The PDK used here is IHP SG13G2 with a modified .lib file: the timing, capacitance and power values were changed, while the .lef, .gds and wire RC files are unchanged. All results below are for the modified .lib, and differ from what the original PDK gives.

[config.mk]
export PLATFORM = ihp-sg13g2
export DESIGN_NAME = framemem_arbiter
export DESIGN_NICKNAME = d
export VERILOG_FILES = /design/src/rtl/framemem_pkg.sv /design/src/rtl/framemem_arbiter.sv
export SDC_FILE = /design/constraint.sdc
export NUM_CORES = 1
export LEC_CHECK = 0
export ABC_AREA = 1
export CORE_AREA = 22 22 131 134
export CTS_CLUSTER_SIZE = 7
export DETAILED_ROUTE_END_ITERATION = 16
export DIE_AREA = 0 0 153 156
export DONT_BUFFER_PORTS = 1
export LIB_FILES = /design/modified/sg13g2_stdcell_typ_1p20V_25C.lib
export PLACE_DENSITY = 0.4
export SLEW_MARGIN = 20
export SYNTH_ARGS = -nofsm -noshare
export SYNTH_HDL_FRONTEND = slang
export SYNTH_SLANG_ARGS = --single-unit
[constraint.sdc]
create_clock -name CLK -period 1.4 [get_ports CLK]
set_input_delay 0.14 -clock CLK [delete_from_list [all_inputs] [get_ports CLK]]
set_output_delay 0.14 -clock CLK [all_outputs]
set_load 0.01 [all_outputs]
[src/rtl/framemem_pkg.sv]
// rtl/framemem_pkg.sv - shared frame-memory types and default geometry
package framemem_pkg;

  localparam int FM_DATA_WIDTH = 96;
  localparam int FM_ADDR_DEPTH = 512 * 512 / 4;

  typedef enum logic [1:0] {
    IDLE     = 2'd0,
    WR_BURST = 2'd1,
    RD_BURST = 2'd2
  } fm_state_t;

  typedef enum logic {
    WR = 1'b0,
    RD = 1'b1
  } fm_req_id_t;

endpackage

[src/rtl/framemem_arbiter.sv]
// rtl/framemem_arbiter.sv - bursting two-way write/read arbiter in front of a single-port frame SRAM
module framemem_arbiter
  import framemem_pkg::*;
#(
  parameter int DATA_WIDTH = FM_DATA_WIDTH,
  parameter int ADDR_DEPTH = FM_ADDR_DEPTH,
  parameter int ADDR_WIDTH = $clog2(ADDR_DEPTH),
  parameter int BURST_LEN  = 8
) (
  input  logic                  CLK,
  input  logic                  RSTN,
  input  logic                  wr_req,
  input  logic [ADDR_WIDTH-1:0] wr_addr,
  input  logic [DATA_WIDTH-1:0] wr_data,
  output logic                  wr_gnt,
  input  logic                  rd_req,
  input  logic [ADDR_WIDTH-1:0] rd_addr,
  output logic                  rd_gnt,
  output logic                  rd_rvalid,
  output logic [DATA_WIDTH-1:0] rd_rdata,
  output logic                  MEM_CSN,
  output logic                  MEM_WEN,
  output logic [ADDR_WIDTH-1:0] MEM_ADDR,
  output logic [DATA_WIDTH-1:0] MEM_DIN,
  input  logic [DATA_WIDTH-1:0] MEM_DOUT
);

  localparam int CW = $clog2(BURST_LEN + 1);

  fm_state_t  state, state_nxt;
  fm_req_id_t last_served, last_nxt;
  logic [CW-1:0] cnt, cnt_nxt;
  logic wr_pick, rd_pick;

  always_comb begin
    wr_pick   = 1'b0;
    rd_pick   = 1'b0;
    state_nxt = IDLE;
    cnt_nxt   = '0;
    last_nxt  = last_served;
    if (state == WR_BURST && wr_req) begin
      wr_pick   = 1'b1;
      state_nxt = WR_BURST;
      cnt_nxt   = cnt + 1'b1;
    end else if (state == RD_BURST && rd_req) begin
      rd_pick   = 1'b1;
      state_nxt = RD_BURST;
      cnt_nxt   = cnt + 1'b1;
    end else begin
      // An owner that let go counts as served, then arbitrate in this same cycle
      if (state == WR_BURST) last_nxt = WR;
      else if (state == RD_BURST) last_nxt = RD;
      if (wr_req && (!rd_req || last_nxt == RD)) begin
        wr_pick   = 1'b1;
        state_nxt = WR_BURST;
        cnt_nxt   = CW'(1);
      end else if (rd_req) begin
        rd_pick   = 1'b1;
        state_nxt = RD_BURST;
        cnt_nxt   = CW'(1);
      end
    end
    if ((wr_pick || rd_pick) && cnt_nxt == CW'(BURST_LEN)) begin
      state_nxt = IDLE;
      cnt_nxt   = '0;
      last_nxt  = wr_pick ? WR : RD;
    end
  end

  always_ff @(posedge CLK or negedge RSTN) begin
    if (!RSTN) begin
      state       <= IDLE;
      cnt         <= '0;
      last_served <= RD;
      rd_rvalid   <= 1'b0;
    end else begin
      state       <= state_nxt;
      cnt         <= cnt_nxt;
      last_served <= last_nxt;
      rd_rvalid   <= rd_gnt;
    end
  end

  // Grants are combinational, so they must be masked while reset is held
  assign wr_gnt   = wr_pick & RSTN;
  assign rd_gnt   = rd_pick & RSTN;
  assign rd_rdata = MEM_DOUT;

  always_comb begin
    MEM_CSN  = 1'b1;
    MEM_WEN  = 1'b1;
    MEM_ADDR = '0;
    MEM_DIN  = '0;
    if (wr_gnt) begin
      MEM_CSN  = 1'b0;
      MEM_WEN  = 1'b0;
      MEM_ADDR = wr_addr;
      MEM_DIN  = wr_data;
    end else if (rd_gnt) begin
      MEM_CSN  = 1'b0;
      MEM_ADDR = rd_addr;
    end
  end

endmodule

[ihp-sg13g2_excerpts/config.mk]
# From ihp-sg13g2/config.mk (excerpt)
# The design's config.mk overrides what is set with ?=.
export DONT_USE_CELLS += \
sg13g2_lgcp_1 \
sg13g2_sighold \
sg13g2_slgcp_1 \
sg13g2_dfrbp_2
export IO_PLACER_V ?= Metal2
export IO_PLACER_H ?= Metal3
export CORE_MARGIN ?= 17.5
export PLACE_DENSITY ?= 0.65
export MIN_ROUTING_LAYER    ?= Metal2
export MAX_ROUTING_LAYER    ?= Metal5
[ihp-sg13g2_excerpts/tech.lef]
# From ihp-sg13g2/lef/sg13g2_tech.lef (excerpt)
LAYER Metal2
  TYPE ROUTING ;
  DIRECTION VERTICAL ;
  PITCH 0.48 ;
  WIDTH 0.20 ;
END Metal2
LAYER Metal3
  TYPE ROUTING ;
  DIRECTION HORIZONTAL ;
  PITCH 0.42 ;
  WIDTH 0.20 ;
END Metal3
LAYER Metal4
  TYPE ROUTING ;
  DIRECTION VERTICAL ;
  PITCH 0.48 ;
  WIDTH 0.20 ;
END Metal4
LAYER Metal5
  TYPE ROUTING ;
  DIRECTION HORIZONTAL ;
  PITCH 0.42 ;
  WIDTH 0.20 ;
END Metal5
# From ihp-sg13g2/lef/sg13g2_stdcell.lef (excerpt)
SITE CoreSite
  CLASS CORE ;
  SIZE 0.48 BY 3.78 ;
END CoreSite
[ihp-sg13g2_excerpts/setRC.tcl]
# From ihp-sg13g2/setRC.tcl (excerpt)
# Resistance in kohm and capacitance in pF, per um of wire. Final timing uses extracted values instead.
set_layer_rc -layer Metal2 -resistance 2.53519E-03 -capacitance 1.69121E-04
set_layer_rc -layer Metal3 -resistance 1.54329E-03 -capacitance 1.82832E-04
set_layer_rc -layer Metal4 -resistance 6.31424E-04 -capacitance 1.66454E-04
set_layer_rc -layer Metal5 -resistance 6.84051E-04 -capacitance 8.57431E-05
set_wire_rc -signal -resistance 2.07259E-03 -capacitance 1.73072E-04
set_wire_rc -clock -resistance 2.48603E-03 -capacitance 1.44812E-04
[ihp-sg13g2_excerpts/modified/cells.lib]
/* Modified .lib (not the original IHP SG13G2 values) */
/* Excerpt of the modified library that the flow read. It holds, for a selection of cell families,
   the type with the most total area after synthesis of the first run. Some cells of the worst setup
   path after synthesis of the first run are included. Delay tables are given for some arcs of that
   path, cut to the rows and columns near its slews and loads. The other tables are samples, cut to
   their first index points. Everything else is left out. */
/* /design/modified/sg13g2_stdcell_typ_1p20V_25C.lib (modified) */
library (sg13g2_stdcell_typ_1p20V_25C) {
  delay_model : table_lookup;
  capacitive_load_unit (1,pf);
  leakage_power_unit : "1pW";
  time_unit : "1ns";
  voltage_unit : "1V";
  nom_voltage : 1.2;
  power_lut_template (POWER_7x7ds1) {
    variable_1 : input_transition_time;
    variable_2 : total_output_net_capacitance;
  }
  lu_table_template (TIMING_DELAY_7x7ds1) {
    variable_1 : input_net_transition;
    variable_2 : total_output_net_capacitance;
  }
  power_lut_template (passive_POWER_7x1ds1) {
    variable_1 : input_transition_time;
  }
  cell (sg13g2_a21oi_1) {
    area : 9.072;
    cell_leakage_power : 148.82;
    pin (Y) {
      direction : "output";
      function : "!((A1*A2)+B1)";
      max_capacitance : 0.3;
      timing () {
        related_pin : "A1";
        timing_sense : negative_unate;
        timing_type : combinational;
        cell_rise (TIMING_DELAY_7x7ds1) {
          index_1 ("0.0186, 0.0966");
          index_2 ("0.001, 0.0234");
          values ( \
            "0.032368, 0.123305", \
            "0.050127, 0.145702" \
          );
        }
      }
    }
    pin (A1) {
      direction : "input";
      capacitance : 0.00334545;
      rise_capacitance : 0.00331437;
      fall_capacitance : 0.00337653;
    }
    pin (A2) {
      direction : "input";
      capacitance : 0.00338493;
      rise_capacitance : 0.00343636;
      fall_capacitance : 0.00333351;
    }
    pin (B1) {
      direction : "input";
      capacitance : 0.0031949;
      rise_capacitance : 0.00327317;
      fall_capacitance : 0.00311665;
    }
  }
  cell (sg13g2_and2_1) {
    area : 9.072;
    cell_leakage_power : 158.251;
    pin (X) {
      direction : "output";
      function : "(A*B)";
      max_capacitance : 0.3;
      timing () {
        related_pin : "A";
        timing_sense : positive_unate;
        timing_type : combinational;
        cell_rise (TIMING_DELAY_7x7ds1) {
          index_1 ("0.0186, 0.0966");
          index_2 ("0.001, 0.0234");
          values ( \
            "0.0550269, 0.112118", \
            "0.0817444, 0.139643" \
          );
        }
      }
      internal_power () {
        related_pin : "B";
        rise_power (POWER_7x7ds1) {
          index_1 ("0.0186, 0.0966");
          index_2 ("0.001, 0.0234");
          values ( \
            "0.00882037, 0.00927466", \
            "0.00854209, 0.00894876" \
          );
        }
      }
    }
    pin (A) {
      direction : "input";
      capacitance : 0.0019832;
      rise_capacitance : 0.00198461;
      fall_capacitance : 0.00198178;
    }
    pin (B) {
      direction : "input";
      capacitance : 0.00197817;
      rise_capacitance : 0.00201981;
      fall_capacitance : 0.00193654;
    }
  }
  cell (sg13g2_buf_1) {
    area : 7.2576;
    cell_leakage_power : 126.865;
    pin (X) {
      direction : "output";
      function : "A";
      max_capacitance : 0.3;
      internal_power () {
        related_pin : "A";
        rise_power (POWER_7x7ds1) {
          index_1 ("0.0186, 0.0966");
          index_2 ("0.001, 0.0234");
          values ( \
            "0.00480011, 0.00514451", \
            "0.00457216, 0.00485445" \
          );
        }
      }
    }
    pin (A) {
      direction : "input";
      capacitance : 0.00215022;
      rise_capacitance : 0.00217809;
      fall_capacitance : 0.00212235;
    }
  }
  cell (sg13g2_buf_8) {
    area : 23.5872;
    pin (X) {
      direction : "output";
      function : "A";
      max_capacitance : 2.4;
      timing () {
        related_pin : "A";
        timing_sense : positive_unate;
        timing_type : combinational;
        cell_rise (TIMING_DELAY_7x7ds1) {
          index_1 ("0.0186, 0.0966, 0.174, 0.3294");
          index_2 ("0.001, 0.1872");
          values ( \
            "0.0586639, 0.135147", \
            "0.0983624, 0.17608", \
            "0.12419, 0.203969", \
            "0.161536, 0.246001" \
          );
        }
      }
    }
    pin (A) {
      direction : "input";
      capacitance : 0.00813749;
      rise_capacitance : 0.00827341;
      fall_capacitance : 0.00800158;
    }
  }
  cell (sg13g2_dfrbpq_1) {
    area : 48.9888;
    cell_leakage_power : 1010.82;
    pin (Q) {
      direction : "output";
      function : "IQ";
      max_capacitance : 0.3;
      timing () {
        related_pin : "CLK";
        timing_sense : non_unate;
        timing_type : rising_edge;
        cell_rise (TIMING_DELAY_7x7ds1) {
          index_1 ("0.0186, 0.0966, 0.174");
          index_2 ("0.001, 0.0234, 0.039");
          values ( \
            "0.132865, 0.188323, 0.225141", \
            "0.164801, 0.220747, 0.257664", \
            "0.186619, 0.242462, 0.27937" \
          );
        }
      }
    }
    pin (CLK) {
      direction : "input";
      capacitance : 0.00265889;
      rise_capacitance : 0.00285058;
      fall_capacitance : 0.00243526;
      internal_power () {
        rise_power (passive_POWER_7x1ds1) {
          index_1 ("0.0186, 0.0966, 0.174");
          values ( \
            "0.00916884, 0.00884821, 0.00887013" \
          );
        }
      }
    }
    pin (D) {
      direction : "input";
      capacitance : 0.00136284;
      rise_capacitance : 0.00135315;
      fall_capacitance : 0.00137253;
    }
    pin (RESET_B) {
      direction : "input";
      capacitance : 0.00488319;
      rise_capacitance : 0.00489273;
      fall_capacitance : 0.00487524;
    }
    ff (IQ,IQN) {
      clear : "RESET_B'";
      clocked_on : "CLK";
      next_state : "D";
    }
  }
  cell (sg13g2_inv_1) {
    area : 5.4432;
    cell_leakage_power : 120.336;
    pin (Y) {
      direction : "output";
      function : "!(A)";
      max_capacitance : 0.3;
      timing () {
        related_pin : "A";
        timing_sense : negative_unate;
        timing_type : combinational;
        cell_fall (TIMING_DELAY_7x7ds1) {
          index_1 ("0.0186, 0.0966");
          index_2 ("0.001, 0.0234, 0.039");
          values ( \
            "0.0174977, 0.0634904, 0.093815", \
            "0.0349221, 0.103708, 0.136824" \
          );
        }
      }
    }
    pin (A) {
      direction : "input";
      capacitance : 0.00283878;
      rise_capacitance : 0.00289001;
      fall_capacitance : 0.00278755;
    }
  }
  cell (sg13g2_nand2_1) {
    area : 7.2576;
    cell_leakage_power : 89.3702;
    pin (Y) {
      direction : "output";
      function : "!(A*B)";
      max_capacitance : 0.3;
      timing () {
        related_pin : "A";
        timing_sense : negative_unate;
        timing_type : combinational;
        cell_rise (TIMING_DELAY_7x7ds1) {
          index_1 ("0.0186, 0.0966");
          index_2 ("0.001, 0.0234");
          values ( \
            "0.0233995, 0.0894661", \
            "0.0450168, 0.133398" \
          );
        }
      }
    }
    pin (A) {
      direction : "input";
      capacitance : 0.00227988;
      rise_capacitance : 0.00231284;
      fall_capacitance : 0.00224693;
    }
    pin (B) {
      direction : "input";
      capacitance : 0.00235271;
      rise_capacitance : 0.00244586;
      fall_capacitance : 0.00225956;
    }
  }
  cell (sg13g2_nor2_1) {
    area : 7.2576;
    cell_leakage_power : 104.484;
    pin (Y) {
      direction : "output";
      function : "!(A+B)";
      max_capacitance : 0.3;
      timing () {
        related_pin : "B";
        timing_sense : negative_unate;
        timing_type : combinational;
        cell_rise (TIMING_DELAY_7x7ds1) {
          index_1 ("0.0186, 0.0966");
          index_2 ("0.001, 0.0234");
          values ( \
            "0.0347348, 0.164526", \
            "0.0571519, 0.199124" \
          );
        }
      }
    }
    pin (A) {
      direction : "input";
      capacitance : 0.00301027;
      rise_capacitance : 0.00298206;
      fall_capacitance : 0.00303849;
    }
    pin (B) {
      direction : "input";
      capacitance : 0.00288987;
      rise_capacitance : 0.00296284;
      fall_capacitance : 0.00281689;
    }
  }
  cell (sg13g2_o21ai_1) {
    area : 9.072;
    cell_leakage_power : 164.632;
    pin (Y) {
      direction : "output";
      function : "!((A1+A2)*B1)";
      max_capacitance : 0.3;
      timing () {
        related_pin : "A1";
        timing_sense : negative_unate;
        timing_type : combinational;
        cell_rise (TIMING_DELAY_7x7ds1) {
          index_1 ("0.0186, 0.0966");
          index_2 ("0.001, 0.0234, 0.039");
          values ( \
            "0.0494627, 0.165484, 0.244928", \
            "0.0705577, 0.189464, 0.269117" \
          );
        }
      }
    }
    pin (A1) {
      direction : "input";
      capacitance : 0.00333783;
      rise_capacitance : 0.00342954;
      fall_capacitance : 0.00324613;
    }
    pin (A2) {
      direction : "input";
      capacitance : 0.00330719;
      rise_capacitance : 0.00349226;
      fall_capacitance : 0.00312212;
    }
    pin (B1) {
      direction : "input";
      capacitance : 0.00317753;
      rise_capacitance : 0.00326662;
      fall_capacitance : 0.00308844;
    }
  }
  cell (sg13g2_xor2_1) {
    area : 14.5152;
    cell_leakage_power : 238.414;
    pin (X) {
      direction : "output";
      function : "(A^B)";
      max_capacitance : 0.3;
      timing () {
        related_pin : "A";
        timing_sense : non_unate;
        timing_type : combinational;
        cell_rise (TIMING_DELAY_7x7ds1) {
          index_1 ("0.0186, 0.0966, 0.174");
          index_2 ("0.001, 0.0234, 0.039");
          values ( \
            "0.0364102, 0.118214, 0.17424", \
            "0.0541506, 0.138736, 0.194945", \
            "0.065007, 0.156011, 0.21269" \
          );
        }
      }
    }
    pin (A) {
      direction : "input";
      capacitance : 0.00637725;
      rise_capacitance : 0.00645315;
      fall_capacitance : 0.00630134;
    }
    pin (B) {
      direction : "input";
      capacitance : 0.00570053;
      rise_capacitance : 0.00579061;
      fall_capacitance : 0.00561044;
    }
  }
}
Results with the modified .lib:
======== Word level (Yosys, flattened, before mapping) ========
Index checks and enable logic that the tools add are counted.
storage, ports and cells
  bits of input ports ..................... 228
  bits in registers ....................... 8
cells by class
  equal/unequal tests ..................... 5
  $add $sub $neg .......................... 1
  reductions and logical operators ........ 8
  muxes and demuxes ....................... 31
  bitwise logic cells ..................... 2
operator list
  cell                                           count
  two-way mux 96 bit                             1
  two-way mux 16 bit                             2
  two-way mux 1 bit                              20
  two-way mux 4 bit                              3
  two-way mux 2 bit                              5
  adder 4 x 1 -> 4 bit, second input constant    1
  == test 4 bit, second input constant           1
  logical AND 1 bit                              4
  != test 2 x 1 -> 1 bit, second input constant  2
  AND 1 bit                                      2
  == test 2 x 1 -> 1 bit, second input constant  1
  == test 2 bit, second input constant           1
  logical OR 1 bit                               2
  AND reduction 2 bit                            1
  logical NOT 1 bit                              1

======== Logic depth before layout (Yosys ltp) ========
Gate-level depths: netlist of the first run.
  word-level depth ........................ 14
  gate-level depth with buffers ........... 9

======== Worst setup path after synthesis of the first run ========
No wires, ideal clock.
  path type ............................... flip-flop to output port
  start point ............................. reg state[1]
  end point ............................... out MEM_DIN[87]
  path buffers ............................ 2
  arrival ................................. 0.786 ns
  cell stages (with the launch flop) ...... 10
  path slack .............................. 0.474 ns
  cell sequence ........................... dfrbpq_1 inv_1 nor2_1 a21oi_1 a21oi_1 a21oi_1 nor2b_2 buf_8 buf_8 and2_1
on the way
  longest elaborated chain between the ends .. 12
  elaborated cells between the ends (all ways) .. 15
  those cells by class .................... eq/ne (2); mux (8); bitwise (1); reduce/logical (4)
RTL lines
  item                    RTL line                                        text
  from (decl)             framemem_arbiter.sv:30                          fm_state_t state, state_nxt;
  from (signal assigned)  framemem_arbiter.sv:77                          state <= state_nxt;
  == test 2 bit           framemem_arbiter.sv:45, framemem_arbiter.sv:52
  two-way mux 1 bit       framemem_arbiter.sv:52                          else if (state == RD_BURST) last_nxt = RD;
  two-way mux 1 bit       framemem_arbiter.sv:51                          if (state == WR_BURST) last_nxt = WR;
  two-way mux 1 bit       framemem_arbiter.sv:45                          end else if (state == RD_BURST && rd_req) begin
  two-way mux 1 bit       framemem_arbiter.sv:41                          if (state == WR_BURST && wr_req) begin
  logical OR 1 bit        framemem_arbiter.sv:53                          if (wr_req && (!rd_req || last_nxt == RD)) begin
  logical AND 1 bit       framemem_arbiter.sv:53
  two-way mux 1 bit       framemem_arbiter.sv:53
  two-way mux 1 bit       framemem_arbiter.sv:45
  two-way mux 1 bit *     framemem_arbiter.sv:41
  AND 1 bit *             framemem_arbiter.sv:85                          assign wr_gnt = wr_pick & RSTN;
  named net wr_gnt        framemem_arbiter.sv:15                          output logic wr_gnt,
  two-way mux 96 bit *    framemem_arbiter.sv:94                          if (wr_gnt) begin
  to (decl)               framemem_arbiter.sv:24                          output logic [DATA_WIDTH-1:0] MEM_DIN,
Mark *: on every way through the listed nets, which the timed path passes. The rest lies on a longest branch. The select of a mux whose other input is x is not followed.

======== Worst setup path after layout of the first run ========
  start point ............................. reg state[1]
  end point ............................... out MEM_DIN[35]
on the way
  longest elaborated chain between the ends .. 12
  elaborated cells between the ends (all ways) .. 15
  those cells by class .................... eq/ne (2); mux (8); bitwise (1); reduce/logical (4)
RTL lines
  item                  RTL line
  == test 2 bit         framemem_arbiter.sv:45, framemem_arbiter.sv:52
  two-way mux 1 bit     framemem_arbiter.sv:52
  two-way mux 1 bit     framemem_arbiter.sv:51
  two-way mux 1 bit     framemem_arbiter.sv:45
  two-way mux 1 bit     framemem_arbiter.sv:41
  logical OR 1 bit      framemem_arbiter.sv:53
  logical AND 1 bit     framemem_arbiter.sv:53
  two-way mux 1 bit     framemem_arbiter.sv:53
  two-way mux 1 bit     framemem_arbiter.sv:45
  two-way mux 1 bit *   framemem_arbiter.sv:41
  AND 1 bit *           framemem_arbiter.sv:85
  two-way mux 96 bit *  framemem_arbiter.sv:94
Every way passes the cells marked *; elsewhere a longest branch is shown, timed or not. The select of a mux whose other input is x is not followed.

======== The excerpt's cells in the synthesized netlist of the first run ========
cells by type
  cell                          count  total area (µm²)
  and2_1                        98     889.1
  buf_1                         102    740.3
  dfrbpq_1                      8      391.9
  inv_1                         29     157.9
  nand2_1                       21     152.4
  o21ai_1                       16     145.2
  buf_8                         6      141.5
  a21oi_1                       10     90.7
  nor2_1                        6      43.5
  xor2_1                        2      29.0
  types not in the excerpt (7)  11     110.7
  all cells                     309    2892.2

======== Cell delays on the worst setup path before layout of the first run ========
No wires, ideal clock.
launch
  path type ............................... flip-flop to output port
  launch clock arrival .................... 0.0000 ns
arcs
  cell      pins    edge in and out  input transition (ns)  fanout  output load (pF)  arc delay (ns)
  dfrbpq_1  CLK->Q  rise->rise       0.0000                 2       0.0054            0.1360
  inv_1     A->Y    rise->fall       0.0288                 3       0.0073            0.0336
  nor2_1    B->Y    fall->rise       0.0268                 2       0.0062            0.0673
  a21oi_1   B1->Y   rise->fall       0.0688                 2       0.0065            0.0365
  a21oi_1   A1->Y   fall->rise       0.0410                 2       0.0066            0.0606
  a21oi_1   A1->Y   rise->fall       0.0560                 2       0.0086            0.0605
  nor2b_2   A->Y    fall->rise       0.0512                 7       0.0217            0.1016
  buf_8     A->X    rise->rise       0.1076                 10      0.0529            0.1238
  buf_8     A->X    rise->rise       0.0451                 10      0.0298            0.0840
  and2_1    A->X    rise->rise       0.0309                 1       0.0100            0.0822
at the end point
  arrival ................................. 0.7861 ns
  data required time ...................... 1.2600 ns
  path slack .............................. 0.4739 ns

Results with the modified .lib:
==> results_tabular.tex, run 1 <==
\begin{tabular}{lr}
\hline
Metric & Value \\
\hline
\multicolumn{2}{l}{\textbf{Timing}} \\
Final Cycle Share & 0.944 \\
Setup skew after layout & 0.00101 ns \\
Transition time of the tightest slew-check pin & 0.210 ns \\
Min Hold Slack & 0.0470 ns \\
Number of failing hold endpoints at the final stage & 0 \\
Final Max Slew Viols & 0 \\
Highest achievable clock rate & 0.757 GHz \\
Final number of setup-violating endpoints & 0 \\
Slew headroom & 0.916 \\
Max-fanout violation count & 0 \\
Clock period minus final worst setup slack & 1.32 ns \\
\multicolumn{2}{l}{\textbf{Job}} \\
Number of max-cap violations & 0 \\
\multicolumn{2}{l}{\textbf{Setup path}} \\
RR Endpoint & last\_served\$\_DFFE\_PN1P\_ \\
Capture point of the critical path & MEM\_DIN[35] \\
CP Cell Sequence & inv\_1 > nor2\_2 > a21oi\_2 > a21oi\_2 > a21oi\_2 > nor2b\_2 > buf\_8 > buf\_8 > buf\_4 > buf\_1 > and2\_1 \\
Data required, critical path & 1.26 ns \\
Type of element capturing the critical path & output pin \\
Crit path max-delay cell type & sg13g2\_dfrbpq\_1 \\
Worst R2R Setup Slack & 0.32 ns \\
Crit Reg-Reg Startpoint & state[1]\$\_DFF\_PN0\_ \\
Arrival @ worst endpoint & 1.18 ns \\
CP startpoint & state[1]\$\_DFF\_PN0\_ \\
Cell mode on critical path & sg13g2\_a21oi\_2 \\
Critical path launch point type & register \\
Worst path max stage delay & 0.16 ns \\
Highest net fanout along the worst path & 8 \\
Depth of the most critical reg-to-reg path & 9 \\
Path type of the worst setup path & register to output pin \\
\multicolumn{2}{l}{\textbf{Placed design}} \\
RePlAce Congestion & 0.658 \\
Cell area after placement & 2220 µm² \\
Number of placed cells counting well taps & 222 \\
Post-DP HPWL & 11600 µm \\
Count of input and output buffers & 0 \\
\multicolumn{2}{l}{\textbf{Power}} \\
Leakage power summed over all cells & 940 nW \\
VDD IR-drop max & 3.54 mV \\
Net load switching power & 0.388 mW \\
Share of total power in the clock network & 0.127 \\
Pwr Density & 402 nW/µm² \\
Part of the power in registers & 0.326 \\
Combinational share of power & 0.546 \\
Internal Dissipation & 0.577 mW \\
Net switching fraction of the power & 0.402 \\
\multicolumn{2}{l}{\textbf{Clock tree}} \\
TritonCTS clock tree & done \\
CTS H-Tree Depth & 1 \\
CTS Root Buffer Type & sg13g2\_buf\_4 \\
Number of clock sinks seen by CTS & 8 \\
Clock latency on the worst-skew pair & 0.17 ns \\
Maximum buffer depth of the clock tree & 2 \\
Num CTS Buffers & 3 \\
Post-CTS clock slew at the launch and capture registers of the worst setup and hold paths & 0.04 ns \\
\multicolumn{2}{l}{\textbf{Drt}} \\
Iteration-0 DRC Markers & 71 \\
Detailed Routing Iterations Pass 1 & 4 \\
Routed length on Metal3 & 6590 µm \\
Wire length per cell & 55.0 µm \\
Total vias in the final route & 1476 \\
Metal2 routed wirelength after detailed routing & 5750 µm \\
DRT antenna net count & 0 \\
Metal4 wire len & 310 µm \\
Vias/cell & 6.42 \\
Highest Signal Layer & Metal4 \\
DRC Markers & 0 \\
Final wirelength & 12700 µm \\
\multicolumn{2}{l}{\textbf{Cells and area}} \\
Final non-filler cell total & 230 \\
Area of the multi-input gates & 1470 µm² \\
Number of nets at the end of the flow & 460 \\
Leading cell types in the layout, fill and taps excluded & 97 x sg13g2\_and2\_1, 29 x sg13g2\_inv\_1, 21 x sg13g2\_nand2\_1 \\
Post-route cell area & 2400 µm² \\
Share of final-layout standard cells stronger than drive strength 1 & 0.104 \\
Area Overhead vs Synth & -17.0\% \\
N\_diodes & 0 \\
Commonest non-fill, non-tap cell in the layout & sg13g2\_and2\_1 \\
Fill cell count & 870 \\
Seq. cell area & 392 µm² \\
\multicolumn{2}{l}{\textbf{Die}} \\
Total number of placement rows & 29 \\
Die H & 156 µm \\
Initial Util & 0.243 \\
Die ar. & 23900 µm² \\
Well-Tap Cells & 0 \\
Die width & 153 µm \\
Standard cell core area & 11900 µm² \\
I/O pin total & 441 \\
\multicolumn{2}{l}{\textbf{Global routing}} \\
Global-route wire length before repair & 16100 µm \\
Largest net degree at the start of global routing & 11 \\
Initial antenna violation count & 0 \\
GRT Total Usage & 0.0656 \\
Gr ovfl total & 0 \\
Via count of the first global-routing pass & 1562 \\
\multicolumn{2}{l}{\textbf{Worst hold path}} \\
Type of the tightest min-delay check & input pin to asynchronous set/reset pin \\
\multicolumn{2}{l}{\textbf{Yosys}} \\
Seq/Total Area, Yosys & 0.136 \\
Area of the mapped netlist & 2890 µm² \\
Synthesized instance count & 309 \\
Synthesized flop and latch total & 8 \\
Syn\_nets & 537 \\
Count of cell types in the netlist & 17 \\
Yosys warning total & 1 \\
Post-Syn Area per Cell & 9.36 µm² \\
\multicolumn{2}{l}{\textbf{Status}} \\
Status & finished, final reports clean \\
\hline
\end{tabular}
cell families (layout without fill, tap and decap cells):
logic type      count (synthesis)  count (layout)  synth area share
flops                           8               8             0.136
buf+inv                       138              59             0.363
xor+xnor                        3               3            0.0151
compound gates                 26              26            0.0816
simple gates                  134             134             0.405
sequential cells by signal, indices dropped and copies added, names as in the netlist:
name         flops
state            2
rd_rvalid        1
last_served      1
cnt              4
routing by layer:
| metal | GRT usage | up-vias |
|---|---|---|
| Metal1 | - | 675 |
| Metal4 | 0.00669 | 0 |
| Metal5 | 0 | - |
| Metal2 | 0.132 | 745 |
| Metal3 | 0.124 | 56 |
cell type report:
cell class / count / share of cell area
multi-input cells: 163 / 0.614
flip-flops and latches: 8 / 0.163
repair buffers: 27 / 0.139
inverters: 29 / 0.0658
clock buffers: 3 / 0.0181
metrics by stage:
stage / setup TNS (ns) / setup slack [ns] / util / power [mW]
final: 0 / 0.0791 / 0.202 / 0.966
after global routing: -0.284 / -0.0191 / 0.202 / 1.04
after CTS: 0 / 0.00808 / 0.193 / 0.948
after detailed placement: 0 / 0.163 / 0.187 / 0.811
after global placement: 0 / 0.210 / 0.187 / 0.815
after floorplan: 0 / 0.474 / - / 0.784
power groups by stage:
stage / logic [mW] / registers (mW) / clock network, mW
global placement: 0.499 / 0.316 / 0
floorplan: 0.472 / 0.312 / 0
finish: 0.528 / 0.315 / 0.123
global route: 0.583 / 0.319 / 0.136
detailed placement: 0.493 / 0.318 / 0
CTS: 0.508 / 0.314 / 0.125
worst min-delay path by stage:
stage	start	endpoint	slack (ns)	cells after the start
after global routing	RSTN	cnt[0]$_DFF_PN0_	0.04	0
final	RSTN	cnt[2]$_DFF_PN0_	0.05	0
after floorplan	RSTN	cnt[0]$_DFF_PN0_	0.22	0
after CTS	RSTN	cnt[1]$_DFF_PN0_	0.05	0
after detailed placement	RSTN	cnt[1]$_DFF_PN0_	0.23	0
after global placement	RSTN	cnt[1]$_DFF_PN0_	0.23	0
cell usage after synthesis:
cell type | number | area share
sg13g2_a21oi_1 | 10 | 0.031
sg13g2_and2_1 | 98 | 0.31
sg13g2_buf_1 | 102 | 0.26
sg13g2_buf_2 | 1 | 0.0031
sg13g2_buf_8 | 6 | 0.049
sg13g2_dfrbpq_1 | 8 | 0.14
sg13g2_inv_1 | 29 | 0.055
sg13g2_nand2_1 | 21 | 0.053
sg13g2_nand2_2 | 1 | 0.0038
sg13g2_nand2b_1 | 1 | 0.0031
sg13g2_nand3_1 | 4 | 0.013
sg13g2_nor2_1 | 6 | 0.015
sg13g2_nor2b_1 | 2 | 0.0063
sg13g2_nor2b_2 | 1 | 0.0044
sg13g2_o21ai_1 | 16 | 0.050
sg13g2_xnor2_1 | 1 | 0.0050
sg13g2_xor2_1 | 2 | 0.010
worst max-delay path, delay by kind of cell, from the launching register on:
| family | cells | cell delay [ns] |
|---|---|---|
| buffers and inverters | 5 | 0.44 |
| AND/OR/NAND/NOR | 3 | 0.27 |
| flip-flops | 1 | 0.16 |
| AO/OA/AOI/OAI | 3 | 0.14 |
repair_timing:
item / CTS / global route
hold buffers: 0 / 0
resized for setup: 6 / 8
setup buffers: 1 / 4
setup endpoints to repair: 16 / 78
pin swaps: 0 / 2
(Power assumes the default switching activity.)
==> run 2: changes to the inputs <==
SETUP_SLACK_MARGIN = 0.4   (was unset)
Results with the modified .lib:
==> results_tabular.tex, run 2 (same netlist as run 1, synthesis figures left out) <==
\begin{tabular}{lr}
\hline
Metric & Value \\
\hline
\multicolumn{2}{l}{\textbf{Status}} \\
Status & finished, final reports clean \\
\multicolumn{2}{l}{\textbf{Job}} \\
Number of max-cap violations & 0 (unchanged) \\
\multicolumn{2}{l}{\textbf{Timing}} \\
Clock period minus final worst setup slack & 1.23 ns (-0.0884 ns) \\
Setup repair after global routing missed its margin & yes \\
Min Hold Slack & 0.0450 ns (-0.00205 ns) \\
Final number of setup-violating endpoints & 0 (unchanged) \\
Final critical-path setup slack & 0.167 ns (+0.0884 ns) \\
Highest achievable clock rate & 0.811 GHz (+7.2\%) \\
Number of failing hold endpoints at the final stage & 0 (unchanged) \\
Final-layout setup total negative slack & 0 ns (unchanged) \\
Transition time of the tightest slew-check pin & 0.195 ns (-0.0143 ns) \\
Final Cycle Share & 0.880 (-0.0631) \\
Max-fanout violation count & 0 (unchanged) \\
Final Max Slew Viols & 0 (unchanged) \\
Setup skew after layout & 0.00256 ns (+0.00155 ns) \\
Slew headroom & 0.922 (+0.00570) \\
\multicolumn{2}{l}{\textbf{Cells and area}} \\
Leading cell types in the layout, fill and taps excluded & 96 x sg13g2\_and2\_2, 25 x sg13g2\_inv\_1, 18 x sg13g2\_nand2\_1 \\
Number of nets at the end of the flow & 471 (+2.4\%) \\
Final non-filler cell total & 241 (+4.8\%) \\
Max reg flops & 4 (unchanged) \\
Fill cell count & 810 (-6.9\%) \\
Post-route cell area & 3190 µm² (+33\%) \\
Area Overhead vs Synth & 10.2\% \\
N\_diodes & 0 (unchanged) \\
Largest regs & cnt (4), state (2) \\
Share of final-layout standard cells stronger than drive strength 1 & 0.606 (+0.501) \\
Final core area utilization & 0.268 (+0.0662) \\
Commonest non-fill, non-tap cell in the layout & sg13g2\_and2\_2 \\
Most flop-heavy register & cnt \\
\multicolumn{2}{l}{\textbf{Setup path}} \\
Arrival @ worst endpoint & 1.09 ns (-0.09 ns) \\
Worst R2R Setup Slack & 0.46 ns (+0.14 ns) \\
Type of element capturing the critical path & output pin \\
Depth of the most critical reg-to-reg path & 9 (unchanged) \\
Path type of the worst setup path & register to output pin \\
CP Cell Sequence & inv\_4 > nor2\_2 > a21oi\_2 > a21oi\_2 > a21oi\_2 > nor2b\_2 > buf\_8 > buf\_16 > buf\_16 > buf\_16 > and2\_2 \\
Crit path max-delay cell type & sg13g2\_dfrbpq\_2 \\
Critical path launch point type & register \\
Data required, critical path & 1.26 ns (about the same) \\
Highest net fanout along the worst path & 8 (unchanged) \\
Worst path max stage delay & 0.17 ns (about the same) \\
\multicolumn{2}{l}{\textbf{Die}} \\
Die H & 156 µm (unchanged) \\
Total number of placement rows & 29 (unchanged) \\
Die width & 153 µm (unchanged) \\
Die ar. & 23900 µm² (unchanged) \\
Initial Util & 0.243 (unchanged) \\
I/O pin total & 441 (unchanged) \\
Standard cell core area & 11900 µm² (unchanged) \\
Well-Tap Cells & 0 (unchanged) \\
\multicolumn{2}{l}{\textbf{Global routing}} \\
Initial antenna violation count & 0 (unchanged) \\
Via count of the first global-routing pass & 1633 (+4.5\%) \\
Gr ovfl total & 0 (unchanged) \\
GRT Total Usage & 0.0677 (+0.00210) \\
Largest net degree at the start of global routing & 11 (unchanged) \\
Global-route wire length before repair & 16700 µm (+3.6\%) \\
\multicolumn{2}{l}{\textbf{Power}} \\
Net switching fraction of the power & 0.359 (-0.0430) \\
Net load switching power & 0.445 mW (+15\%) \\
Combinational share of power & 0.641 (+0.095) \\
Part of the power in registers & 0.258 (-0.068) \\
Pwr Density & 389 nW/µm² (-3.4\%) \\
Leakage power summed over all cells & 896 nW (-4.7\%) \\
PnR Total Power & 1.24 mW (+28\%) \\
Share of total power in the clock network & 0.101 (-0.026) \\
VDD IR-drop max & 10.3 mV (+190\%) \\
Internal Dissipation & 0.793 mW (+38\%) \\
\multicolumn{2}{l}{\textbf{Placed design}} \\
Number of placed cells counting well taps & 222 (unchanged) \\
Cell area after placement & 2220 µm² (unchanged) \\
Count of input and output buffers & 0 (unchanged) \\
Post-DP HPWL & 11600 µm (unchanged) \\
Worst slack at placement & 0.163 ns (unchanged) \\
RePlAce Congestion & 0.658 (unchanged) \\
\multicolumn{2}{l}{\textbf{Drt}} \\
Iteration-0 DRC Markers & 72 (+1.4\%) \\
Detailed Routing Iterations Pass 1 & 4 (unchanged) \\
Final wirelength & 13200 µm (+4.5\%) \\
Total vias in the final route & 1583 (+7.2\%) \\
Vias/cell & 6.57 (+2.4\%) \\
Metal4 wire len & 393 µm (+27\%) \\
DRT antenna net count & 0 (unchanged) \\
Metal2 routed wirelength after detailed routing & 6100 µm (+6.1\%) \\
DRC Markers & 0 (unchanged) \\
Routed length on Metal3 & 6720 µm (+2.0\%) \\
Wire length per cell & 54.8 µm (-0.31\%) \\
Highest Signal Layer & Metal4 \\
\multicolumn{2}{l}{\textbf{Clock tree}} \\
Clock latency on the worst-skew pair & 0.18 ns (about the same) \\
TritonCTS clock tree & done \\
CTS Root Buffer Type & sg13g2\_buf\_4 \\
Number of clock sinks seen by CTS & 8 (unchanged) \\
Maximum buffer depth of the clock tree & 2 (unchanged) \\
Post-CTS clock slew at the launch and capture registers of the worst setup and hold paths & 0.04 ns (about the same) \\
CTS H-Tree Depth & 1 (unchanged) \\
Number of buffers inserted by hold repair at cts & 0 (unchanged) \\
Num CTS Buffers & 3 (unchanged) \\
\multicolumn{2}{l}{\textbf{Worst hold path}} \\
Type of the tightest min-delay check & input pin to asynchronous set/reset pin \\
\hline
\end{tabular}
-- run 2: power by group through the flow --
stage	Sequential, mW	Clock [mW]	Combinational (mW)
2_1_floorplan	0.312	0	0.472
3_3_place_gp	0.316	0	0.499
3_5_place_dp	0.318	0	0.493
4_1_cts	0.317	0.125	0.767
5_1_grt	0.324	0.138	0.849
6_report	0.320	0.125	0.794
-- run 2: cell type report --
class,instances,area [µm²],area share
clock buffer,3,43.5,0.0137
inverter,29,180,0.0563
timing repair buffer,38,896,0.281
sequential,8,396,0.124
multi-input combinational,163,1670,0.525
-- run 2: routing by layer --
metal / vias to the layer above / GRT usage
Metal1: 700 / -
Metal2: 809 / 0.139
Metal3: 74 / 0.126
Metal4: 0 / 0.00669
Metal5: - / 0
-- run 2: worst paths after layout --
path | from | end
max in group asynchronous | RSTN | cnt[3]$_DFF_PN0_
worst max-delay path | state[1]$_DFF_PN0_ | MEM_DIN[75]
min in group CLK | rd_req | state[0]$_DFF_PN0_
worst min register to register | last_served$_DFFE_PN1P_ | last_served$_DFFE_PN1P_
worst min-delay path | RSTN | cnt[2]$_DFF_PN0_
worst max register to register | state[1]$_DFF_PN0_ | last_served$_DFFE_PN1P_
-- run 2: worst max-delay path: cells and delay by family, from the launching register on --
family / cells / cell delay [ns]
and+or+nand+nor: 3 / 0.25
buffers and inverters: 5 / 0.37
DFF: 1 / 0.17
AOI/OAI and AO/OA: 3 / 0.14
-- run 2: repair_timing --
action	4_1_cts	5_1_grt
pin swaps	17	21
cloned	0	0
endpoints found under the setup margin	116	119
resized for setup	147	20
setup buffers	11	5
==> run 3: changes to the inputs <==
ABC_AREA = unset   (was 1)
CORE_AREA = 22 22 128 131   (was 22 22 131 134)
DIE_AREA = 0 0 150 153   (was 0 0 153 156)
PLACE_DENSITY = 0.51   (was 0.4)
Results with the modified .lib:
==> results_tabular.tex, run 3 <==
\begin{tabular}{lr}
\hline
Metric & Value \\
\hline
\multicolumn{2}{l}{\textbf{Status}} \\
Status & finished, final reports clean \\
\multicolumn{2}{l}{\textbf{Setup path}} \\
Crit Reg-Reg Startpoint & cnt[0]\$\_DFF\_PN0\_ \\
Path type of the worst setup path & register to output pin \\
Critical path launch point type & register \\
Arrival @ worst endpoint & 1.04 ns (-0.05 ns) \\
Data required, critical path & 1.26 ns (about the same) \\
Worst R2R Setup Slack & 0.53 ns (+0.07 ns) \\
Depth of the most critical reg-to-reg path & 4 (-5) \\
Highest net fanout along the worst path & 8 (unchanged) \\
Type of element capturing the critical path & output pin \\
RR Endpoint & last\_served\$\_DFFE\_PN1P\_ \\
\multicolumn{2}{l}{\textbf{Die}} \\
Die width & 150 µm (-2.0\%) \\
Die H & 153 µm (-1.9\%) \\
Standard cell core area & 11200 µm² (-6.0\%) \\
Total number of placement rows & 28 (-3.4\%) \\
Well-Tap Cells & 0 (unchanged) \\
Die ar. & 23000 µm² (-3.8\%) \\
I/O pin total & 441 (unchanged) \\
Initial Util & 0.353 (+0.110) \\
\multicolumn{2}{l}{\textbf{Placed design}} \\
Count of input and output buffers & 0 (unchanged) \\
Post-DP HPWL & 13000 µm (+12\%) \\
Cell area after placement & 3340 µm² (+50\%) \\
RePlAce Congestion & 0.623 (-5.2\%) \\
Number of placed cells counting well taps & 360 (+62\%) \\
\multicolumn{2}{l}{\textbf{Timing}} \\
Setup skew after layout & 0.000883 ns (-0.00167 ns) \\
Slew headroom & 0.912 (-0.0102) \\
Final-layout setup total negative slack & 0 ns (unchanged) \\
Setup repair after global routing missed its margin & yes \\
Final Cycle Share & 0.840 (-0.0399) \\
Highest achievable clock rate & 0.850 GHz (+4.8\%) \\
Final Max Slew Viols & 0 (unchanged) \\
Final number of setup-violating endpoints & 0 (unchanged) \\
Max-fanout violation count & 0 (unchanged) \\
Clock period minus final worst setup slack & 1.18 ns (-0.0559 ns) \\
Number of failing hold endpoints at the final stage & 0 (unchanged) \\
Transition time of the tightest slew-check pin & 0.221 ns (+0.0255 ns) \\
Min Hold Slack & 0.0476 ns (+0.00268 ns) \\
\multicolumn{2}{l}{\textbf{Cells and area}} \\
Post-route cell area & 4440 µm² (+39\%) \\
Fill cell count & 729 (-10\%) \\
Leading cell types in the layout, fill and taps excluded & 101 x sg13g2\_inv\_1, 86 x sg13g2\_nor3\_2, 24 x sg13g2\_buf\_2 \\
Largest regs & cnt (4), state (2) \\
Most flop-heavy register & cnt \\
Area Overhead vs Synth & 12.5\% \\
Share of final-layout standard cells stronger than drive strength 1 & 0.374 (-0.231) \\
Final core area utilization & 0.397 (+0.129) \\
Final non-filler cell total & 374 (+55\%) \\
Number of nets at the end of the flow & 604 (+28\%) \\
N\_diodes & 0 (unchanged) \\
Max reg flops & 4 (unchanged) \\
Commonest non-fill, non-tap cell in the layout & sg13g2\_inv\_1 \\
\multicolumn{2}{l}{\textbf{Global routing}} \\
Gr ovfl total & 0 (unchanged) \\
GRT Total Usage & 0.0870 (+0.0193) \\
Initial antenna violation count & 0 (unchanged) \\
Via count of the first global-routing pass & 2412 (+48\%) \\
Largest net degree at the start of global routing & 24 (+13) \\
Global-route wire length before repair & 21400 µm (+28\%) \\
\multicolumn{2}{l}{\textbf{Worst hold path}} \\
Type of the tightest min-delay check & input pin to asynchronous set/reset pin \\
\multicolumn{2}{l}{\textbf{Yosys}} \\
Synthesized flop and latch total & 8 (unchanged) \\
Area fraction in compound gates after synthesis & 0.107 (+0.0256) \\
Cell types with the highest counts after synthesis & 110 x sg13g2\_buf\_1, 101 x sg13g2\_inv\_1, 87 x sg13g2\_nor3\_1 \\
Share of the synthesized netlist area taken by xor and xnor gates & 0.00736 (-0.00770) \\
Yosys warning total & 1 (unchanged) \\
Seq/Total Area, Yosys & 0.0993 (-0.0362) \\
Main combinational cell family by area after synthesis & buffers and inverters \\
Library cell with the highest instance count after synthesis & sg13g2\_buf\_1 \\
Yosys top cell by area & sg13g2\_buf\_1 \\
Simple-gate share of the synthesized area & 0.368 (-0.0370) \\
Post-Syn Area per Cell & 9.07 µm² (-3.1\%) \\
Area of the mapped netlist & 3950 µm² (+36\%) \\
Share of synthesized area spent on multiplexers & 0.00920 (+0.00920) \\
Top flip-flop cell by instance count after synthesis & sg13g2\_dfrbpq\_1 \\
Syn\_nets & 663 (+23\%) \\
Synthesized instance count & 435 (+41\%) \\
Count of cell types in the netlist & 26 (+9) \\
Synth top area share & 0.202 (-0.105) \\
Largest cells by area after synthesis & sg13g2\_buf\_1 20\%, sg13g2\_nor3\_1 20\%, sg13g2\_inv\_1 14\% \\
\multicolumn{2}{l}{\textbf{Drt}} \\
Final wirelength & 15600 µm (+18\%) \\
Vias/cell & 6.37 (-3.0\%) \\
DRT antenna net count & 0 (unchanged) \\
Wire length per cell & 41.6 µm (-24\%) \\
Iteration-0 DRC Markers & 112 (+56\%) \\
Total vias in the final route & 2382 (+50\%) \\
Detailed Routing Iterations Pass 1 & 4 (unchanged) \\
DRC Markers & 0 (unchanged) \\
\multicolumn{2}{l}{\textbf{Power}} \\
Share of total power in the clock network & 0.116 (+0.015) \\
Leakage power summed over all cells & 684 nW (-24\%) \\
Net switching fraction of the power & 0.385 (+0.0260) \\
Part of the power in registers & 0.293 (+0.035) \\
VDD IR-drop max & 1.40 mV (-86\%) \\
Pwr Density & 223 nW/µm² (-43\%) \\
Combinational share of power & 0.592 (-0.049) \\
Net load switching power & 0.381 mW (-14\%) \\
Internal Dissipation & 0.608 mW (-23\%) \\
\multicolumn{2}{l}{\textbf{Job}} \\
Number of max-cap violations & 0 (unchanged) \\
\multicolumn{2}{l}{\textbf{Clock tree}} \\
Number of clock sinks seen by CTS & 8 (unchanged) \\
CTS H-Tree Depth & 1 (unchanged) \\
Clock latency on the worst-skew pair & 0.17 ns (about the same) \\
CTS Root Buffer Type & sg13g2\_buf\_4 \\
Number of buffers inserted by hold repair at cts & 0 (unchanged) \\
TritonCTS clock tree & done \\
Maximum buffer depth of the clock tree & 2 (unchanged) \\
Post-CTS clock slew at the launch and capture registers of the worst setup and hold paths & 0.04 ns (about the same) \\
Num CTS Buffers & 3 (unchanged) \\
\hline
\end{tabular}
-- run 3: metal layers --
metal,wire length (µm),global-route usage
Metal3,6780,0.130
Metal2,7930,0.208
Metal4,732,0.0177
Metal5,112,0.00237
-- run 3: worst max path at each step --
| stage | end | slack [ns] | depth (start not counted) | from |
|---|---|---|---|---|
| after floorplan | MEM_DIN[76] | 0.45 | 8 | state[1]$_DFF_PN0_ |
| after global placement | MEM_DIN[31] | 0.28 | 5 | RSTN |
| after detailed placement | MEM_DIN[23] | 0.25 | 7 | state[0]$_DFF_PN0_ |
| after CTS | MEM_DIN[32] | 0.21 | 7 | state[1]$_DFF_PN0_ |
| after global routing | MEM_DIN[31] | 0.17 | 5 | RSTN |
| final | MEM_DIN[3] | 0.22 | 8 | state[1]$_DFF_PN0_ |
-- run 3: layout make-up --
class / instances / area, µm² / share of cell area
sequential: 8 / 396 / 0.0891
clock buffer: 3 / 43.5 / 0.00981
multi-input combinational: 199 / 2500 / 0.564
timing repair buffer: 63 / 947 / 0.213
inverter: 101 / 550 / 0.124
-- run 3: worst max-delay path, cell delays in order (launching register included) --
cell and delay (ns):
sg13g2_dfrbpq_2 0.16, sg13g2_nor2b_2 0.08, sg13g2_o21ai_1 0.09, sg13g2_o21ai_1 0.07
sg13g2_buf_8 0.11, sg13g2_buf_16 0.09, sg13g2_buf_16 0.08, sg13g2_nor3_2 0.07
sg13g2_buf_2 0.12
-- run 3: cells by family (layout without fill, tap and decap cells) --
kind of cell    Yosys count  in the layout
compound gates           40             40
simple gates            155            155
flops                     8              8
mux                       2              2
buf+inv                 228            167
xor+xnor                  2              2
-- run 3: metrics by stage --
step	worst slack (ns)	total power [mW]
floorplan	0.449	0.699
global placement	0.284	0.681
detailed placement	0.253	0.687
CTS	0.206	0.961
global route	0.169	1.05
finish	0.223	0.990
-- run 3: power by group through the flow --
stage / Combinational, mW / Clock, mW / Sequential, mW
5_1_grt: 0.630 / 0.129 / 0.292
3_3_place_gp: 0.390 / 0 / 0.291
3_5_place_dp: 0.396 / 0 / 0.291
4_1_cts: 0.552 / 0.119 / 0.290
6_report: 0.586 / 0.114 / 0.290
2_1_floorplan: 0.412 / 0 / 0.287
-- run 3: repair_timing --
item,CTS,global route
pin swaps,8,9
gates resized for setup,125,17
setup buffers,5,6
cloned,0,0
endpoints found under the setup margin,114,115
